==> config.mk <==
export PLATFORM = ihp-sg13g2
export DESIGN_NAME = mini_src_control_unit
export DESIGN_NICKNAME = d
export VERILOG_FILES = /design/src/rtl/mini_src_control_unit.sv
export SDC_FILE = /design/constraint.sdc
export NUM_CORES = 1
export LEC_CHECK = 0
export BUFFER_PORTS_ARGS = -buffer_cell sg13g2_buf_1
export CAP_MARGIN = 40
export CORE_AREA = 18 18 81 84
export CTS_CLUSTER_DIAMETER = 200
export DETAILED_ROUTE_END_ITERATION = 12
export DIE_AREA = 0 0 99 102
export GPL_TIMING_DRIVEN = 1
export PLACE_DENSITY_LB_ADDON = 0.05
export RECOVER_POWER = 25
export SLEW_MARGIN = 20
export SYNTH_ARGS = -nofsm -noshare
export SYNTH_HDL_FRONTEND = slang
export SYNTH_SLANG_ARGS = --single-unit
==> constraint.sdc <==
create_clock -name clock -period 2.1 [get_ports clock]
set_input_delay 0.315 -clock clock [delete_from_list [all_inputs] [get_ports clock]]
set_output_delay 0.315 -clock clock [all_outputs]
set_load 0.02 [all_outputs]
==> src/rtl/mini_src_control_unit.sv <==
// Hardwired Moore control unit for the Mini-SRC datapath: sequences fetch (T0-T2)
// and execute (T3-T6) for ALU, unary, multiply/divide, nop and halt instructions.
module mini_src_control_unit #(
    parameter int unsigned OPC_W = 5
) (
    input  logic             clock,
    input  logic             clear,
    input  logic [OPC_W-1:0] opcode,
    input  logic             mem_ready,
    input  logic             start,
    output logic             PCout,
    output logic             IncPC,
    output logic             PCin,
    output logic             MARin,
    output logic             Read,
    output logic             MDRin,
    output logic             MDRout,
    output logic             IRin,
    output logic             Gra,
    output logic             Grb,
    output logic             Grc,
    output logic             Rin,
    output logic             Rout,
    output logic             Yin,
    output logic             Zin,
    output logic             Zlowout,
    output logic             Zhighout,
    output logic             HIin,
    output logic             LOin,
    output logic [OPC_W-1:0] alu_op,
    output logic             run,
    output logic             illegal_op
);

    typedef enum logic [3:0] {
        StReset, StT0, StT1, StT2, StT3, StT4, StT5, StT6, StHalt
    } state_e;

    typedef enum logic [2:0] {
        ClsAlu3, ClsUnary, ClsMulDiv, ClsNop, ClsHalt, ClsIllegal
    } cls_e;

    state_e           state_q, state_d;
    logic [OPC_W-1:0] opc_q;
    logic             start_q;
    cls_e             cls;

    // State, latched opcode and previous start level for edge detection.
    always_ff @(posedge clock or negedge clear) begin
        if (!clear) begin
            state_q <= StReset;
            opc_q   <= '0;
            start_q <= 1'b0;
        end else begin
            state_q <= state_d;
            start_q <= start;
            // IR becomes valid after T2, so this is the only edge the opcode is taken.
            if (state_q == StT2) begin
                opc_q <= opcode;
            end
        end
    end

    // Classify the latched opcode.
    always_comb begin
        cls = ClsIllegal;
        case (opc_q)
            OPC_W'(5'b00011), OPC_W'(5'b00100), OPC_W'(5'b00101),
            OPC_W'(5'b00110), OPC_W'(5'b00111), OPC_W'(5'b01001): cls = ClsAlu3;
            OPC_W'(5'b10001), OPC_W'(5'b10010):                   cls = ClsUnary;
            OPC_W'(5'b01111), OPC_W'(5'b10000):                   cls = ClsMulDiv;
            OPC_W'(5'b11010):                                     cls = ClsNop;
            OPC_W'(5'b11011):                                     cls = ClsHalt;
            default:                                              cls = ClsIllegal;
        endcase
    end

    assign run = (state_q != StReset) && (state_q != StHalt);

    // Next-state and control outputs; everything defaults to inactive.
    always_comb begin
        state_d    = state_q;
        PCout      = 1'b0;
        IncPC      = 1'b0;
        PCin       = 1'b0;
        MARin      = 1'b0;
        Read       = 1'b0;
        MDRin      = 1'b0;
        MDRout     = 1'b0;
        IRin       = 1'b0;
        Gra        = 1'b0;
        Grb        = 1'b0;
        Grc        = 1'b0;
        Rin        = 1'b0;
        Rout       = 1'b0;
        Yin        = 1'b0;
        Zin        = 1'b0;
        Zlowout    = 1'b0;
        Zhighout   = 1'b0;
        HIin       = 1'b0;
        LOin       = 1'b0;
        alu_op     = '0;
        illegal_op = 1'b0;
        unique case (state_q)
            StReset: state_d = StT0;
            StT0: begin
                PCout   = 1'b1;
                MARin   = 1'b1;
                IncPC   = 1'b1;
                Zin     = 1'b1;
                state_d = StT1;
            end
            StT1: begin
                Zlowout = 1'b1;
                Read    = 1'b1;
                MDRin   = 1'b1;
                // PC loads only on the exiting cycle so wait states cannot re-increment it.
                if (mem_ready) begin
                    PCin    = 1'b1;
                    state_d = StT2;
                end
            end
            StT2: begin
                MDRout  = 1'b1;
                IRin    = 1'b1;
                state_d = StT3;
            end
            StT3: begin
                case (cls)
                    ClsAlu3: begin
                        Grb = 1'b1; Rout = 1'b1; Yin = 1'b1;
                        state_d = StT4;
                    end
                    ClsUnary: begin
                        Grb = 1'b1; Rout = 1'b1; Zin = 1'b1; alu_op = opc_q;
                        state_d = StT4;
                    end
                    ClsMulDiv: begin
                        Gra = 1'b1; Rout = 1'b1; Yin = 1'b1;
                        state_d = StT4;
                    end
                    ClsNop:  state_d = StT0;
                    ClsHalt: state_d = StHalt;
                    default: begin
                        illegal_op = 1'b1;
                        state_d    = StT0;
                    end
                endcase
            end
            StT4: begin
                state_d = StT0;
                case (cls)
                    ClsAlu3: begin
                        Grc = 1'b1; Rout = 1'b1; Zin = 1'b1; alu_op = opc_q;
                        state_d = StT5;
                    end
                    ClsUnary: begin
                        Zlowout = 1'b1; Gra = 1'b1; Rin = 1'b1;
                    end
                    ClsMulDiv: begin
                        Grb = 1'b1; Rout = 1'b1; Zin = 1'b1; alu_op = opc_q;
                        state_d = StT5;
                    end
                    default: ;
                endcase
            end
            StT5: begin
                state_d = StT0;
                case (cls)
                    ClsAlu3: begin
                        Zlowout = 1'b1; Gra = 1'b1; Rin = 1'b1;
                    end
                    ClsMulDiv: begin
                        Zlowout = 1'b1; LOin = 1'b1;
                        state_d = StT6;
                    end
                    default: ;
                endcase
            end
            StT6: begin
                Zhighout = 1'b1;
                HIin     = 1'b1;
                state_d  = StT0;
            end
            StHalt: begin
                // Rising edge only, so a held start restarts once.
                if (start && !start_q) begin
                    state_d = StT0;
                end
            end
            default: state_d = StReset;
        endcase
    end

endmodule

==> ihp-sg13g2_excerpts/config.mk <==
# From ihp-sg13g2/config.mk (excerpt)
# A value set with ?= is a default, which the design's own settings replace.
export DONT_USE_CELLS += \
sg13g2_lgcp_1 \
sg13g2_sighold \
sg13g2_slgcp_1 \
sg13g2_dfrbp_2
export CORE_MARGIN ?= 17.5
export PLACE_DENSITY ?= 0.65
export MIN_ROUTING_LAYER    ?= Metal2
export MAX_ROUTING_LAYER    ?= Metal5
==> ihp-sg13g2_excerpts/tech.lef <==
# From ihp-sg13g2/lef/sg13g2_tech.lef (excerpt)
LAYER Metal1
  TYPE ROUTING ;
  DIRECTION HORIZONTAL ;
  PITCH 0.42 ;
  WIDTH 0.16 ;
END Metal1
LAYER Metal2
  TYPE ROUTING ;
  DIRECTION VERTICAL ;
  PITCH 0.48 ;
  WIDTH 0.20 ;
END Metal2
LAYER Metal3
  TYPE ROUTING ;
  DIRECTION HORIZONTAL ;
  PITCH 0.42 ;
  WIDTH 0.20 ;
END Metal3
LAYER Metal4
  TYPE ROUTING ;
  DIRECTION VERTICAL ;
  PITCH 0.48 ;
  WIDTH 0.20 ;
END Metal4
LAYER Metal5
  TYPE ROUTING ;
  DIRECTION HORIZONTAL ;
  PITCH 0.42 ;
  WIDTH 0.20 ;
END Metal5
# From ihp-sg13g2/lef/sg13g2_stdcell.lef (excerpt)
SITE CoreSite
  CLASS CORE ;
  SIZE 0.48 BY 3.78 ;
END CoreSite
==> ihp-sg13g2_excerpts/setRC.tcl <==
# From ihp-sg13g2/setRC.tcl (excerpt)
# Resistance in kohm and capacitance in pF, per um of wire. Final timing uses extracted values instead.
set_layer_rc -layer Metal2 -resistance 2.53519E-03 -capacitance 1.69121E-04
set_layer_rc -layer Metal3 -resistance 1.54329E-03 -capacitance 1.82832E-04
set_layer_rc -layer Metal4 -resistance 6.31424E-04 -capacitance 1.66454E-04
set_layer_rc -layer Metal5 -resistance 6.84051E-04 -capacitance 8.57431E-05
set_wire_rc -signal -resistance 2.07259E-03 -capacitance 1.73072E-04
set_wire_rc -clock -resistance 2.48603E-03 -capacitance 1.44812E-04
==> ihp-sg13g2_excerpts/cells.lib <==
/* Excerpt of the cell library that the flow read, with its values unchanged. It holds, for a
   selection of cell families, the type with the most instances after synthesis of run 1. It also
   covers part of the worst setup path after synthesis of run 1. Delay tables are given for some
   arcs of that path, cut to the rows and columns near its slews and loads. Other cells, attributes
   and tables are omitted. */
/* ihp-sg13g2/lib/sg13g2_stdcell_typ_1p20V_25C.lib */
library (sg13g2_stdcell_typ_1p20V_25C) {
  delay_model : table_lookup;
  capacitive_load_unit (1,pf);
  leakage_power_unit : "1pW";
  time_unit : "1ns";
  voltage_unit : "1V";
  input_threshold_pct_fall : 50;
  input_threshold_pct_rise : 50;
  nom_temperature : 25;
  nom_voltage : 1.2;
  output_threshold_pct_fall : 50;
  output_threshold_pct_rise : 50;
  slew_lower_threshold_pct_fall : 20;
  slew_lower_threshold_pct_rise : 20;
  slew_upper_threshold_pct_fall : 80;
  slew_upper_threshold_pct_rise : 80;
  operating_conditions (sg13g2_stdcell_typ_1p20V_25C) {
    process : 1;
    temperature : 25;
    voltage : 1.2;
  }
  lu_table_template (TIMING_DELAY_7x7ds1) {
    variable_1 : input_net_transition;
    variable_2 : total_output_net_capacitance;
  }
  cell (sg13g2_and2_1) {
    area : 9.072;
    pin (X) {
      direction : "output";
      function : "(A*B)";
      timing () {
        related_pin : "B";
        timing_sense : positive_unate;
        timing_type : combinational;
        cell_rise (TIMING_DELAY_7x7ds1) {
          index_1 ("0.3294, 0.6408");
          index_2 ("0.001, 0.0234");
          values ( \
            "0.153264, 0.226618", \
            "0.194895, 0.275986" \
          );
        }
      }
    }
    pin (A) {
      direction : "input";
      capacitance : 0.00254256;
    }
    pin (B) {
      direction : "input";
      capacitance : 0.00253612;
    }
  }
  cell (sg13g2_dfrbpq_1) {
    area : 48.9888;
    cell_leakage_power : 510.516;
    pin (Q) {
      direction : "output";
      function : "IQ";
      timing () {
        related_pin : "CLK";
        timing_sense : non_unate;
        timing_type : rising_edge;
        cell_rise (TIMING_DELAY_7x7ds1) {
          index_1 ("0.0186, 0.0966");
          index_2 ("0.001, 0.0234, 0.039");
          values ( \
            "0.156312, 0.221556, 0.264872", \
            "0.193883, 0.259702, 0.303134" \
          );
        }
      }
    }
    pin (CLK) {
      direction : "input";
      capacitance : 0.00276968;
    }
    pin (D) {
      direction : "input";
      capacitance : 0.00141962;
    }
    pin (RESET_B) {
      direction : "input";
      capacitance : 0.00508666;
    }
    ff (IQ,IQN) {
      clear : "RESET_B'";
      clocked_on : "CLK";
      next_state : "D";
    }
  }
  cell (sg13g2_inv_2) {
    area : 7.2576;
    pin (Y) {
      direction : "output";
      function : "!(A)";
      timing () {
        related_pin : "A";
        timing_sense : negative_unate;
        timing_type : combinational;
        cell_fall (TIMING_DELAY_7x7ds1) {
          index_1 ("0.0966, 0.174");
          index_2 ("0.001, 0.0468");
          values ( \
            "0.0342181, 0.117249", \
            "0.0429622, 0.15119" \
          );
        }
      }
    }
    pin (A) {
      direction : "input";
      capacitance : 0.00567488;
    }
  }
  cell (sg13g2_nand2b_1) {
    area : 9.072;
    cell_leakage_power : 128.618;
    pin (Y) {
      direction : "output";
      function : "!(!A_N*B)";
    }
    pin (A_N) {
      direction : "input";
      capacitance : 0.00224218;
    }
    pin (B) {
      direction : "input";
      capacitance : 0.00302537;
    }
  }
  cell (sg13g2_nor2_1) {
    area : 7.2576;
    cell_leakage_power : 82.9235;
    pin (Y) {
      direction : "output";
      function : "!(A+B)";
    }
    pin (A) {
      direction : "input";
      capacitance : 0.00304068;
    }
    pin (B) {
      direction : "input";
      capacitance : 0.00291906;
    }
  }
  cell (sg13g2_nor4_1) {
    area : 10.8864;
    pin (Y) {
      direction : "output";
      function : "!(A+B+C+D)";
      timing () {
        related_pin : "A";
        timing_sense : negative_unate;
        timing_type : combinational;
        cell_rise (TIMING_DELAY_7x7ds1) {
          index_1 ("0.0186, 0.0966, 0.174");
          index_2 ("0.0234, 0.039, 0.0648");
          values ( \
            "0.382602, 0.56597, 0.868755", \
            "0.408673, 0.592505, 0.895954", \
            "0.427982, 0.612178, 0.915749" \
          );
        }
      }
    }
    pin (A) {
      direction : "input";
      capacitance : 0.00298675;
    }
    pin (B) {
      direction : "input";
      capacitance : 0.003003;
    }
    pin (C) {
      direction : "input";
      capacitance : 0.00297233;
    }
    pin (D) {
      direction : "input";
      capacitance : 0.00283259;
    }
  }
  cell (sg13g2_o21ai_1) {
    area : 9.072;
    cell_leakage_power : 126.64;
    pin (Y) {
      direction : "output";
      function : "!((A1+A2)*B1)";
    }
    pin (A1) {
      direction : "input";
      capacitance : 0.00337155;
    }
    pin (A2) {
      direction : "input";
      capacitance : 0.0033406;
    }
    pin (B1) {
      direction : "input";
      capacitance : 0.00320963;
    }
  }
}
Use of the excerpt's cells after synthesis of run 1.
Instances and area: dfrbpq_1 (count 10, area of all instances 489.9 um2); o21ai_1 (count 10, area of all instances 90.7 um2); nand2b_1 (count 8, area of all instances 72.6 um2); nor2_1 (count 8, area of all instances 58.1 um2); and2_1 (count 5, area of all instances 45.4 um2); nor4_1 (count 3, area of all instances 32.7 um2); inv_2 (count 2, area of all instances 14.5 um2); types not in the excerpt (25) (count 72, area of all instances 849.0 um2); total (count 118, area of all instances 1652.8 um2).

Cell delays on the worst setup path before layout of run 1. No wires, ideal clock.

Path kind: reg2out. Clock arrival at the launching flip-flop: 0.0000 ns.

Arcs: dfrbpq_1 (arc CLK->Q, edges rise->rise, slew at the input 0.0000 ns, load 0.0316 pF, arc delay 0.2354 ns, output arrival 0.2354 ns); inv_2 (arc A->Y, edges rise->fall, slew at the input 0.1362 ns, load 0.0176 pF, arc delay 0.0734 ns, output arrival 0.3087 ns); nor4_1 (arc A->Y, edges fall->rise, slew at the input 0.0525 ns, load 0.0304 pF, arc delay 0.4764 ns, output arrival 0.7852 ns); and2_1 (arc B->X, edges rise->rise, slew at the input 0.5545 ns, load 0.0200 pF, arc delay 0.2503 ns, output arrival 1.0355 ns).

Arrival: 1.0355 ns. Required time: 1.7850 ns. Setup slack: 0.7495 ns.

==> results of run 1 <==
sequential cells by signal, indices dropped and copies added (netlist names):
register	count
opc_q	5
state_q	4
start_q	1
stage by stage:
step,setup WS (ns),util (%),instances,hold WS (ns),cell area [sq um]
after global placement,0.645,45.1,149,0.363,1810
after detailed placement,0.657,45.1,149,0.367,1810
after floorplan,0.750,-,118,0.343,1650
final,0.464,45.7,152,0.239,1830
after CTS,0.456,45.7,152,0.234,1830
after global routing,0.312,45.7,152,0.225,1830
area by class of cell:
cell class,instances,area [sq um]
flip-flops and latches,10,490
clock buffers,3,27.2
fillers,277,2180
repair buffers,44,319
multi-input cells,89,962
inverters,6,36.3
Yosys cell counts (all sizes together):
master  count  area share, %
a21o        1           0.77
a21oi       5            3.1
a221oi      2            1.8
a22oi       3            2.0
and2        5            2.7
and3        3            2.3
buf        13             10
dfrbpq     10             30
inv         6            2.2
mux2        4            4.4
nand2       6            2.6
nand2b     10            6.1
nand3       3            1.6
nand3b      2            1.5
nand4       1           0.66
nor2        8            3.5
nor2b       3            1.9
nor3        6            3.3
nor4        7            7.2
o21ai      10            5.5
or2         4            2.2
or3         3            2.3
or4         1           0.88
xnor2       2            1.8
logic make-up after synthesis:
| group | after synthesis | synth area share (%) |
|---|---|---|
| AO/OA/AOI/OAI | 21 | 13.1 |
| XOR/XNOR | 2 | 1.76 |
| buffers and inverters | 19 | 12.2 |
| flip-flops | 10 | 29.6 |
| multiplexers | 4 | 4.39 |
| AND/OR/NAND/NOR | 62 | 39.0 |
layout by cell type (no fill, tap or decap), drive strengths merged:
cell and count:
a221oi 2, or4 1, dfrbpq 10, nand3 3, a21o 1, nor4 7
buf 47, nor2 8, or3 3, mux2 4, and3 3, a21oi 5
xnor2 2, or2 4, o21ai 10, nor3 6, nand3b 2, nand4 1
nor2b 3, nand2 6, and2 5, nand2b 10, inv 6, a22oi 3
critical path, stage by stage (launching register included):
cell	delay, ns
sg13g2_dfrbpq_1	0.19
sg13g2_buf_1	0.15
sg13g2_xnor2_1	0.12
sg13g2_or3_1	0.19
sg13g2_nand2b_1	0.13
sg13g2_and3_1	0.12
sg13g2_nor4_2	0.11
sg13g2_buf_1	0.14
worst max-delay path by stage:
stage | startpoint | to | slack, ns | cells past startpoint
after CTS | opc_q[2]$_DFFE_PN0P_ | Rout | 0.46 | 6
final | opc_q[0]$_DFFE_PN0P_ | Zin | 0.46 | 7
after global routing | opc_q[0]$_DFFE_PN0P_ | Zin | 0.31 | 7
after floorplan | state_q[1]$_DFFE_PN0P_ | PCin | 0.75 | 3
after global placement | opc_q[0]$_DFFE_PN0P_ | Zin | 0.64 | 7
after detailed placement | opc_q[0]$_DFFE_PN0P_ | Zin | 0.66 | 7
per-layer routing:
metal | up-vias | wire, um
Metal2 | 436 | 1860
Metal4 | 0 | 42
Metal3 | 9 | 1810
Metal1 | 480 | -
Metal5 | - | 0
power by group through the flow:
| stage | sequential [mW] | clock (mW) | combinational [mW] |
|---|---|---|---|
| 2_1_floorplan | 0.403 | 0 | 0.577 |
| 3_3_place_gp | 0.440 | 0 | 0.646 |
| 3_5_place_dp | 0.441 | 0 | 0.639 |
| 4_1_cts | 0.437 | 0.0721 | 0.643 |
| 5_1_grt | 0.449 | 0.0793 | 0.714 |
| 6_report | 0.437 | 0.0700 | 0.637 |
==> impl_metrics.tcl, run 1 <==
set metrics [dict create \
    synthesis.area_sq_mm 0.00165 \
    synthesis.yosys.warnings 1 \
    timing_worst_slew_pin_value_ns 0.371 \
    fin_crit_ns 1.64 \
    worst_hold_startpoint "start" \
    vias_per_cell 6.09 \
    die_width_um 99 \
    ys_seq_elements 10 \
    portion_of_total_power_attributed_to_the_clock_network_pct 6.1 \
    power.share.sequential_pct 38.2 \
    drt_antenna_net_count 0 \
    drt_drc_violations_left 0 \
    cts_repair_resize_count 0 \
    route.detailed.wl_per_inst_um 24.4 \
    drive_above_1_share_pct 8.55 \
    routabilityCongestion 0.569 \
    rows 17 \
    drt_pre_antenna_iters 4 \
    synth-seq-area-share_pct 29.6 \
    max_freq_mhz 611 \
    max_slew_margin_pct 85.2 \
    r2r_start "opc_q[2]$_DFFE_PN0P_" \
    critical_path.endpoint_type "output pin" \
    place_hpwl_um 3040 \
    crit-reg2reg-capture "state_q[1]$_DFFE_PN0P_" \
    core_region_area_sq_mm 0.00401 \
    global_route.usage.total_pct 5.54 \
    metal2_grt_util_pct 12.7 \
    syn-mean-instance-area_sq_um 14.0 \
    switching_power_total_uw 501 \
    grt_antenna_before_repair 0 \
    busiest_layer "Metal2" \
    report.final.setup_viol 0 \
    worst_r2r_path_depth 6 \
    port_buffers 34 \
    timing_hold_violations_final 0 \
    setup_repair_bufs_after_cts 0 \
    fin_crit_sh_pct 77.9 \
    netlist-cell-type-count 32 \
    ctsRootBufferMaster "sg13g2_buf_2" \
    clk_transition_reported_paths_ns 0.06 \
    die-area_sq_mm 0.0101 \
    power.internal_uw 644 \
    vias 925 \
    gr-usage-metal3_pct 9.70 \
    postRouteWirelength_um 3710 \
    tritoncts "built" \
    drv_fanout 0 \
    grt_pass1_wl_um 6200 \
    holdBufCountCts 0 \
    initial_utilization_pct 41.2 \
    drt_first_iter_violations 63 \
    taps 0 \
    report.final.slew_viol_count 0 \
    fin_worst_skew_ns 0.00603 \
    worstHoldPathType "primary input to flip-flop" \
    peakVddDrop_v 0.00220 \
    switching_share_pct 43.8 \
    postSynthCellCount 118 \
    worst-path-max-fanout 8 \
    number_of_buffers_created_by_cts 3 \
    mappedNetlistNets 127 \
    first_global_vias 1031 \
    rsz_0062_raised_after_global_routing "false" \
    regToRegSetupSlack_ns 0.80 \
    clock_sinks 10 \
    insertedDiodeCount 0 \
    final_nets 163 \
    grt_util_metal4_pct 0 \
    power_leakage_nw 136 \
    power_frac_comb_pct 55.7 \
    critical_setup_path_kind "flip-flop to output pin" \
    startpoint_type "flip-flop" \
    power_per_standard_cell_area_mw_per_mm2 624 \
    pin_count 35 \
    residual_overflow_from_global_routing 0 \
    clkLatencyLatePin_ns 0.17 \
    p_total_mw 1.14 \
    max_cap_violations 0 \
    worst_hold_path.num_cells 1 \
    layout-area-overhead-vs-synth_pct 11.0 \
    holdPathEnd "start_q$_DFF_PN0_" \
    outcome "finished clean" \
    clk_path_buf_depth 2 \
    final.setup.tns_ns 0 \
    grt_max_degree 9 \
    chipHeight_um 102 \
    cts-htree-levels 1 \
    worstPathArrival_ns 1.32 \
    critical_path_required_ns 1.78 \
]
(Power assumes the default switching activity.)
==> run 2, diff against run 1 <==
--- a/config.mk
+++ b/config.mk
@@ -5,6 +5,7 @@
 export SDC_FILE = /design/constraint.sdc
 export NUM_CORES = 1
 export LEC_CHECK = 0
+export ABC_AREA = 1
 export BUFFER_PORTS_ARGS = -buffer_cell sg13g2_buf_1
 export CAP_MARGIN = 40
 export CORE_AREA = 18 18 81 84
==> constraint.sdc (replaced) <==
create_clock -name clock -period 1.43 [get_ports clock]
set_input_delay 0.2145 -clock clock [delete_from_list [all_inputs] [get_ports clock]]
set_output_delay 0.2145 -clock clock [all_outputs]
set_load 0.02 [all_outputs]
==> run 2 against run 1 <==
- the run now ends with negative setup slack unresolved
- hold slack lost 0.091 ns
- sequential power up 47%
- non-clock buffer count increased by 21
- synthesized cell count is 5.9% higher
- critical path depth rose by 3
- critical path type unchanged
==> impl_metrics.tcl, run 2 <==
set metrics [dict create \
    global_route.usage.total_pct 4.83 \
    port_buffers 34 \
    mostFrequentLayoutCells "45 x sg13g2_buf_1, 19 x sg13g2_buf_2, 16 x sg13g2_inv_1" \
    power.share.sequential_pct 34.2 \
    routedLengthmetal2_um 1960 \
    vias 947 \
    fin_crit_ns 1.51 \
    r2r_start "opc_q[0]$_DFFE_PN0P_" \
    rows 17 \
    fill_cells 254 \
    max_slew_margin_pct 91.6 \
    syn-mean-instance-area_sq_um 11.4 \
    timing_worst_slew_pin_value_ns 0.210 \
    clkLatencyLatePin_ns 0.15 \
    switching_power_total_uw 844 \
    holdBufCountCts 0 \
    ys_seq_elements 10 \
    postSynthCellCount 125 \
    largest_reg_flops 5 \
    report.final.setup_viol 10 \
    crit-reg2reg-capture "state_q[2]$_DFFE_PN0P_" \
    layout_top_registers "opc_q x5, state_q x4, start_q x1" \
    power_leakage_nw 131 \
    regToRegSetupSlack_ns 0.24 \
    max_cap_violations 0 \
    clk_transition_reported_paths_ns 0.05 \
    worstPathArrival_ns 1.29 \
    timing_hold_violations_final 0 \
    core_region_area_sq_mm 0.00401 \
    post-synth-top-count-cell "sg13g2_nor2_1" \
    power_frac_comb_pct 60.8 \
    power.internal_mw 1.03 \
    peakVddDrop_v 0.00911 \
    synth_largest_type_area_fraction_pct 34.3 \
    residual_overflow_from_global_routing 0 \
    report.final.slew_viol_count 0 \
    fin_crit_sh_pct 105 \
    synth.top_cells.by_count "23 x sg13g2_nor2_1, 20 x sg13g2_nand2_1, 19 x sg13g2_inv_1, 10 x sg13g2_dfrbpq_1, 10 x sg13g2_nand3_1" \
    layoutNonFillerInstCount 187 \
    clk_path_buf_depth 2 \
    ctsRootBufferMaster "sg13g2_buf_2" \
    final_cell_area_sq_mm 0.00207 \
    worst_hold_path.num_cells 1 \
    mappedNetlistNets 134 \
    worst-path-max-fanout 5 \
    drv_fanout 0 \
    worst_hold_startpoint "start" \
    most_common_library_cell_in_the_layout_ignoring_fill_and_taps "sg13g2_buf_1" \
    drt_antenna_net_count 0 \
    wl_metal4_um 76 \
    critical_path.endpoint_type "output pin" \
    die-area_sq_mm 0.0101 \
    routabilityCongestion 0.541 \
    drt_pre_antenna_iters 4 \
    placed_instance_area_sq_mm 0.00167 \
    synthesis.yosys.warnings 1 \
    synth-seq-area-share_pct 34.3 \
    initial_utilization_pct 35.7 \
    holdPathEnd "start_q$_DFF_PN0_" \
    synth_area_leader_cell "sg13g2_dfrbpq_1" \
    synth_top_cells_by_area "sg13g2_dfrbpq_1 34%, sg13g2_nor2_1 12%, sg13g2_nand2_1 10%" \
    final_nets 198 \
    critical_path_required_ns 1.22 \
    synth_top_flop_cell "sg13g2_dfrbpq_1" \
    grt_antenna_before_repair 0 \
    chipHeight_um 102 \
    place_hpwl_um 2810 \
    netlist-cell-type-count 19 \
    synthesis.area_sq_mm 0.00143 \
    max_freq_mhz 663 \
    dp.cells 158 \
    pin_count 35 \
    startpoint_type "flip-flop" \
    taps 0 \
    clock_sinks 10 \
    route.detailed.wl_per_inst_um 19.4 \
    portion_of_total_power_attributed_to_the_clock_network_pct 5.0 \
    dr_wl_metal3_um 1590 \
    drt_drc_violations_left 0 \
    power_per_standard_cell_area_mw_per_mm2 906 \
    setup_slack_ns -0.0772 \
    layout-area-overhead-vs-synth_pct 44.8 \
    critical_setup_path_kind "flip-flop to output pin" \
    outcome "complete, but fails checks" \
    number_of_buffers_created_by_cts 3 \
    cts-htree-levels 1 \
    switching_share_pct 45.0 \
    vias_per_cell 5.06 \
    die_width_um 99 \
    grt_max_degree 9 \
    postRouteWirelength_um 3620 \
    first_global_vias 930 \
    rsz_0062_raised_after_global_routing "true" \
    tritoncts "built" \
    drt_first_iter_violations 39 \
    worst_r2r_path_depth 9 \
    drive_above_1_share_pct 34.2 \
    violations "negative setup slack" \
    max_flop_register "opc_q" \
    grt_pass1_wl_um 5470 \
    insertedDiodeCount 0 \
    fin_worst_skew_ns 0.00160 \
    worstHoldPathType "primary input to flip-flop" \
]
## run 2: cell type report
class | instances | area (sq um) | area share, %
Multi-Input combinational cell | 86 | 824 | 39.8
Timing Repair Buffer | 65 | 566 | 27.3
Sequential cell | 10 | 497 | 24.0
Inverter | 23 | 156 | 7.54
Clock buffer | 3 | 27.2 | 1.31
## run 2: logic make-up after synthesis
family | count (synthesis) | share of synthesized area, %
simple gates | 71 | 41.5
buf+inv | 29 | 13.6
flops | 10 | 34.3
compound gates | 15 | 10.7
## run 2: routing by layer
metal / track usage (%) / share of wire, % / up-vias
Metal4: 0 / 2.1 / 0
Metal2: 11.8 / 54 / 411
Metal3: 7.84 / 44 / 16
Metal5: 0 / 0 / -
Metal1: - / - / 520
## run 2: timing repair
item / in CTS / in global routing
pin swaps: 5 / 9
setup endpoints to repair: 13 / 15
setup buffers: 9 / 17
resized for setup: 19 / 30
## run 2: critical path, stage by stage, from the launching register on
cell,delay [ns]
sg13g2_dfrbpq_2,0.25
sg13g2_inv_8,0.04
sg13g2_o21ai_1,0.14
sg13g2_nand3_1,0.15
sg13g2_buf_2,0.12
sg13g2_inv_2,0.04
sg13g2_a21oi_2,0.08
sg13g2_a21oi_2,0.09
sg13g2_buf_2,0.12
sg13g2_nor2_2,0.03
sg13g2_buf_2,0.10
## run 2: power groups by stage
| stage | registers, mW | logic (mW) | clock network [mW] |
|---|---|---|---|
| floorplan | 0.609 | 0.621 | 0 |
| global placement | 0.626 | 0.840 | 0 |
| detailed placement | 0.628 | 0.840 | 0 |
| CTS | 0.633 | 0.949 | 0.0965 |
| global route | 0.655 | 1.26 | 0.106 |
| finish | 0.641 | 1.14 | 0.0938 |
## run 2: worst max-delay path by stage
stage	depth (start not counted)	end	start	slack, ns
floorplan	8	Zlowout	opc_q[0]$_DFFE_PN0P_	0.17
global placement	10	Zin	opc_q[0]$_DFFE_PN0P_	0.06
detailed placement	10	Zin	opc_q[0]$_DFFE_PN0P_	0.05
CTS	8	alu_op[0]	opc_q[0]$_DFFE_PN0P_	-0.03
global route	10	alu_op[0]	opc_q[0]$_DFFE_PN0P_	-0.17
finish	10	alu_op[4]	opc_q[0]$_DFFE_PN0P_	-0.08
## run 2: per-stage QoR
step           hold slack (ns)  setup WS [ns]  power, mW  utilization (%)  setup TNS, ns
4_1_cts                  0.152        -0.0321       1.68             45.2         -0.148
3_3_place_gp             0.310         0.0579       1.47             41.6              0
6_report                 0.149        -0.0772       1.88             51.6         -0.479
2_1_floorplan            0.247          0.172       1.23                -              0
5_1_grt                  0.144         -0.167       2.03             51.6          -1.72
3_5_place_dp             0.317         0.0468       1.47             41.6              0
==> run 3, diff against run 2 <==
--- a/config.mk
+++ b/config.mk
@@ -13,7 +13,7 @@
 export DETAILED_ROUTE_END_ITERATION = 12
 export DIE_AREA = 0 0 99 102
 export GPL_TIMING_DRIVEN = 1
-export PLACE_DENSITY_LB_ADDON = 0.05
+export PLACE_DENSITY_LB_ADDON = 0.12
 export RECOVER_POWER = 25
 export SLEW_MARGIN = 20
 export SYNTH_ARGS = -nofsm -noshare
==> run 3 against run 2 <==
- the flow still finishes with violations (negative setup slack)
- sequential power up 1%
- clock skew rose by 0.0051 ns
- wire length rose by 2.5%
- combinational power shrank 4%
- setup slack better by 0.047 ns
- largest cell class unchanged
- global-route usage increased by 0.23 points
- critical path depth shrank 2
- clock power increased by 3.2%
==> impl_metrics.tcl, run 3 (synthesis results as in run 2) <==
set metrics [dict create \
    critical_path.endpoint_type "output pin" \
    rsz_0062_raised_after_global_routing "true" \
    insertedDiodeCount 0 \
    wl_metal4_um 182 \
    global_route.usage.total_pct 5.06 \
    core_region_area_sq_mm 0.00401 \
    power_leakage_nw 133 \
    ctsRootBufferMaster "sg13g2_buf_2" \
    die-area_sq_mm 0.0101 \
    tritoncts "built" \
    worstPathArrival_ns 1.25 \
    cp_slowest_cell "sg13g2_dfrbpq_2" \
    mostFrequentLayoutCells "36 x sg13g2_buf_1, 18 x sg13g2_inv_1, 16 x sg13g2_buf_2" \
    clk_transition_reported_paths_ns 0.06 \
    layout_top_registers "opc_q x5, state_q x4, start_q x1" \
    drv_fanout 0 \
    layout-area-overhead-vs-synth_pct 40.0 \
    chipHeight_um 102 \
    postRouteWirelength_um 3720 \
    grt_max_degree 9 \
    dr_wl_metal3_um 1240 \
    die_width_um 99 \
    clock_sinks 10 \
    switching_share_pct 45.5 \
    pin_count 35 \
    cts-htree-levels 1 \
    sequential_cell_area_sq_um 499 \
    clk_path_buf_depth 2 \
    max_freq_mhz 685 \
    routabilityCongestion 0.472 \
    worst_r2r_path_depth 10 \
    worstHoldPathType "primary input to flip-flop" \
    fill_cells 270 \
    r2r_start "opc_q[0]$_DFFE_PN0P_" \
    largest_reg_flops 5 \
    first_global_vias 895 \
    place_hpwl_um 2970 \
    violations "negative setup slack" \
    fin_worst_skew_ns 0.00675 \
    worst_hold_startpoint "start" \
    power_per_standard_cell_area_mw_per_mm2 920 \
    switching_power_total_uw 838 \
    port_buffers 34 \
    initial_utilization_pct 35.7 \
    timing_worst_slew_pin_value_ns 0.225 \
    holdPathEnd "start_q$_DFF_PN0_" \
    drt_first_iter_violations 91 \
    critical_path_required_ns 1.22 \
    report.final.slew_viol_count 0 \
    critical_setup_path_kind "flip-flop to output pin" \
    clkLatencyLatePin_ns 0.16 \
    most_common_library_cell_in_the_layout_ignoring_fill_and_taps "sg13g2_buf_1" \
    grt_pass1_wl_um 5640 \
    grt_antenna_before_repair 0 \
    route.detailed.wl_per_inst_um 21.1 \
    power.internal_mw 1.00 \
    critical_path.max_stage_delay_ns 0.26 \
    power_frac_comb_pct 59.5 \
    residual_overflow_from_global_routing 0 \
    rows 17 \
    fin_crit_ns 1.46 \
    multi_input_area_sq_um 826 \
    timing_hold_violations_final 0 \
    startpoint_type "flip-flop" \
    outcome "complete, but fails checks" \
    drt_drc_violations_left 0 \
    max_slew_margin_pct 91.0 \
    worst_hold_path.num_cells 1 \
    dp_slack_ns 0.0132 \
    final_nets 187 \
    vias_per_cell 5.35 \
    peakVddDrop_v 0.00505 \
    number_of_buffers_created_by_cts 3 \
    crit-reg2reg-capture "state_q[0]$_DFFE_PN0P_" \
    drt_pre_antenna_iters 4 \
    portion_of_total_power_attributed_to_the_clock_network_pct 5.3 \
    vias 942 \
    max_flop_register "opc_q" \
    drive_above_1_share_pct 33.5 \
    drt_antenna_net_count 0 \
    setup_slack_ns -0.0303 \
    max_cap_violations 0 \
    worst-path-max-fanout 6 \
    report.final.setup_viol 10 \
    routedLengthmetal2_um 2290 \
    whs_ns 0.152 \
    fin_crit_sh_pct 102 \
    taps 0 \
    timing.critical_path.cells "nand3_1, nor2_1, nor2b_2, nand2b_2, a21oi_2, a21oi_2, nor2_1, buf_2" \
    regToRegSetupSlack_ns 0.22 \
    power.share.sequential_pct 35.2 \
]
-- run 3: worst max-delay path: cells and delay by family (launching register included) --
| family | cells | cell delay (ns) |
|---|---|---|
| AND/OR/NAND/NOR | 5 | 0.47 |
| AO/OA/AOI/OAI | 2 | 0.24 |
| buffers and inverters | 1 | 0.11 |
| flip-flops | 1 | 0.26 |
-- run 3: how the worst max path moves through the flow --
stage / from / endpoint / slack (ns) / cells past startpoint
4_1_cts: opc_q[0]$_DFFE_PN0P_ / alu_op[1] / -0.02 / 9
6_report: opc_q[0]$_DFFE_PN0P_ / alu_op[1] / -0.03 / 8
2_1_floorplan: opc_q[0]$_DFFE_PN0P_ / Zlowout / 0.17 / 8
3_3_place_gp: opc_q[0]$_DFFE_PN0P_ / alu_op[4] / 0.02 / 9
3_5_place_dp: opc_q[0]$_DFFE_PN0P_ / alu_op[4] / 0.01 / 9
5_1_grt: opc_q[0]$_DFFE_PN0P_ / Rout / -0.14 / 8
-- run 3: cell type report --
type                            instances  share of cell area (%)
Inverter                               23                    7.62
Sequential cell                        10                    24.9
Multi-Input combinational cell         86                    41.3
Timing Repair Buffer                   54                    24.8
Clock buffer                            3                    1.36
-- run 3: what timing repair did --
action / in CTS / in global routing
endpoints found under the hold margin: 0 / 0
gates resized for setup: 23 / 23
cloned: 0 / 0
hold buffers: 0 / 0
setup endpoints to repair: 14 / 15
pin swaps: 6 / 10
setup buffers: 10 / 7
-- run 3: stage by stage --
| stage | cell area, sq um | setup TNS (ns) | cells | utilization [%] | total power [mW] |
|---|---|---|---|---|---|
| after floorplan | 1430 | 0 | 125 | - | 1.23 |
| after global placement | 1670 | 0 | 158 | 41.6 | 1.46 |
| after detailed placement | 1670 | 0 | 158 | 41.6 | 1.46 |
| after CTS | 1850 | -0.0901 | 171 | 46.0 | 1.69 |
| after global routing | 2000 | -1.56 | 176 | 49.9 | 1.98 |
| final | 2000 | -0.203 | 176 | 49.9 | 1.84 |
-- run 3: routing by layer --
metal	vias up	share of wire, %	global-route usage [%]
Metal3	36	33	6.13
Metal2	406	62	14.8
Metal1	500	-	-
Metal4	0	4.9	0.235
Metal5	-	0	0
-- run 3: power by group through the flow --
stage	clock, mW	combinational, mW	sequential (mW)
3_5_place_dp	0	0.829	0.635
3_3_place_gp	0	0.829	0.628
5_1_grt	0.110	1.21	0.657
2_1_floorplan	0	0.621	0.609
4_1_cts	0.0987	0.952	0.644
6_report	0.0968	1.10	0.649
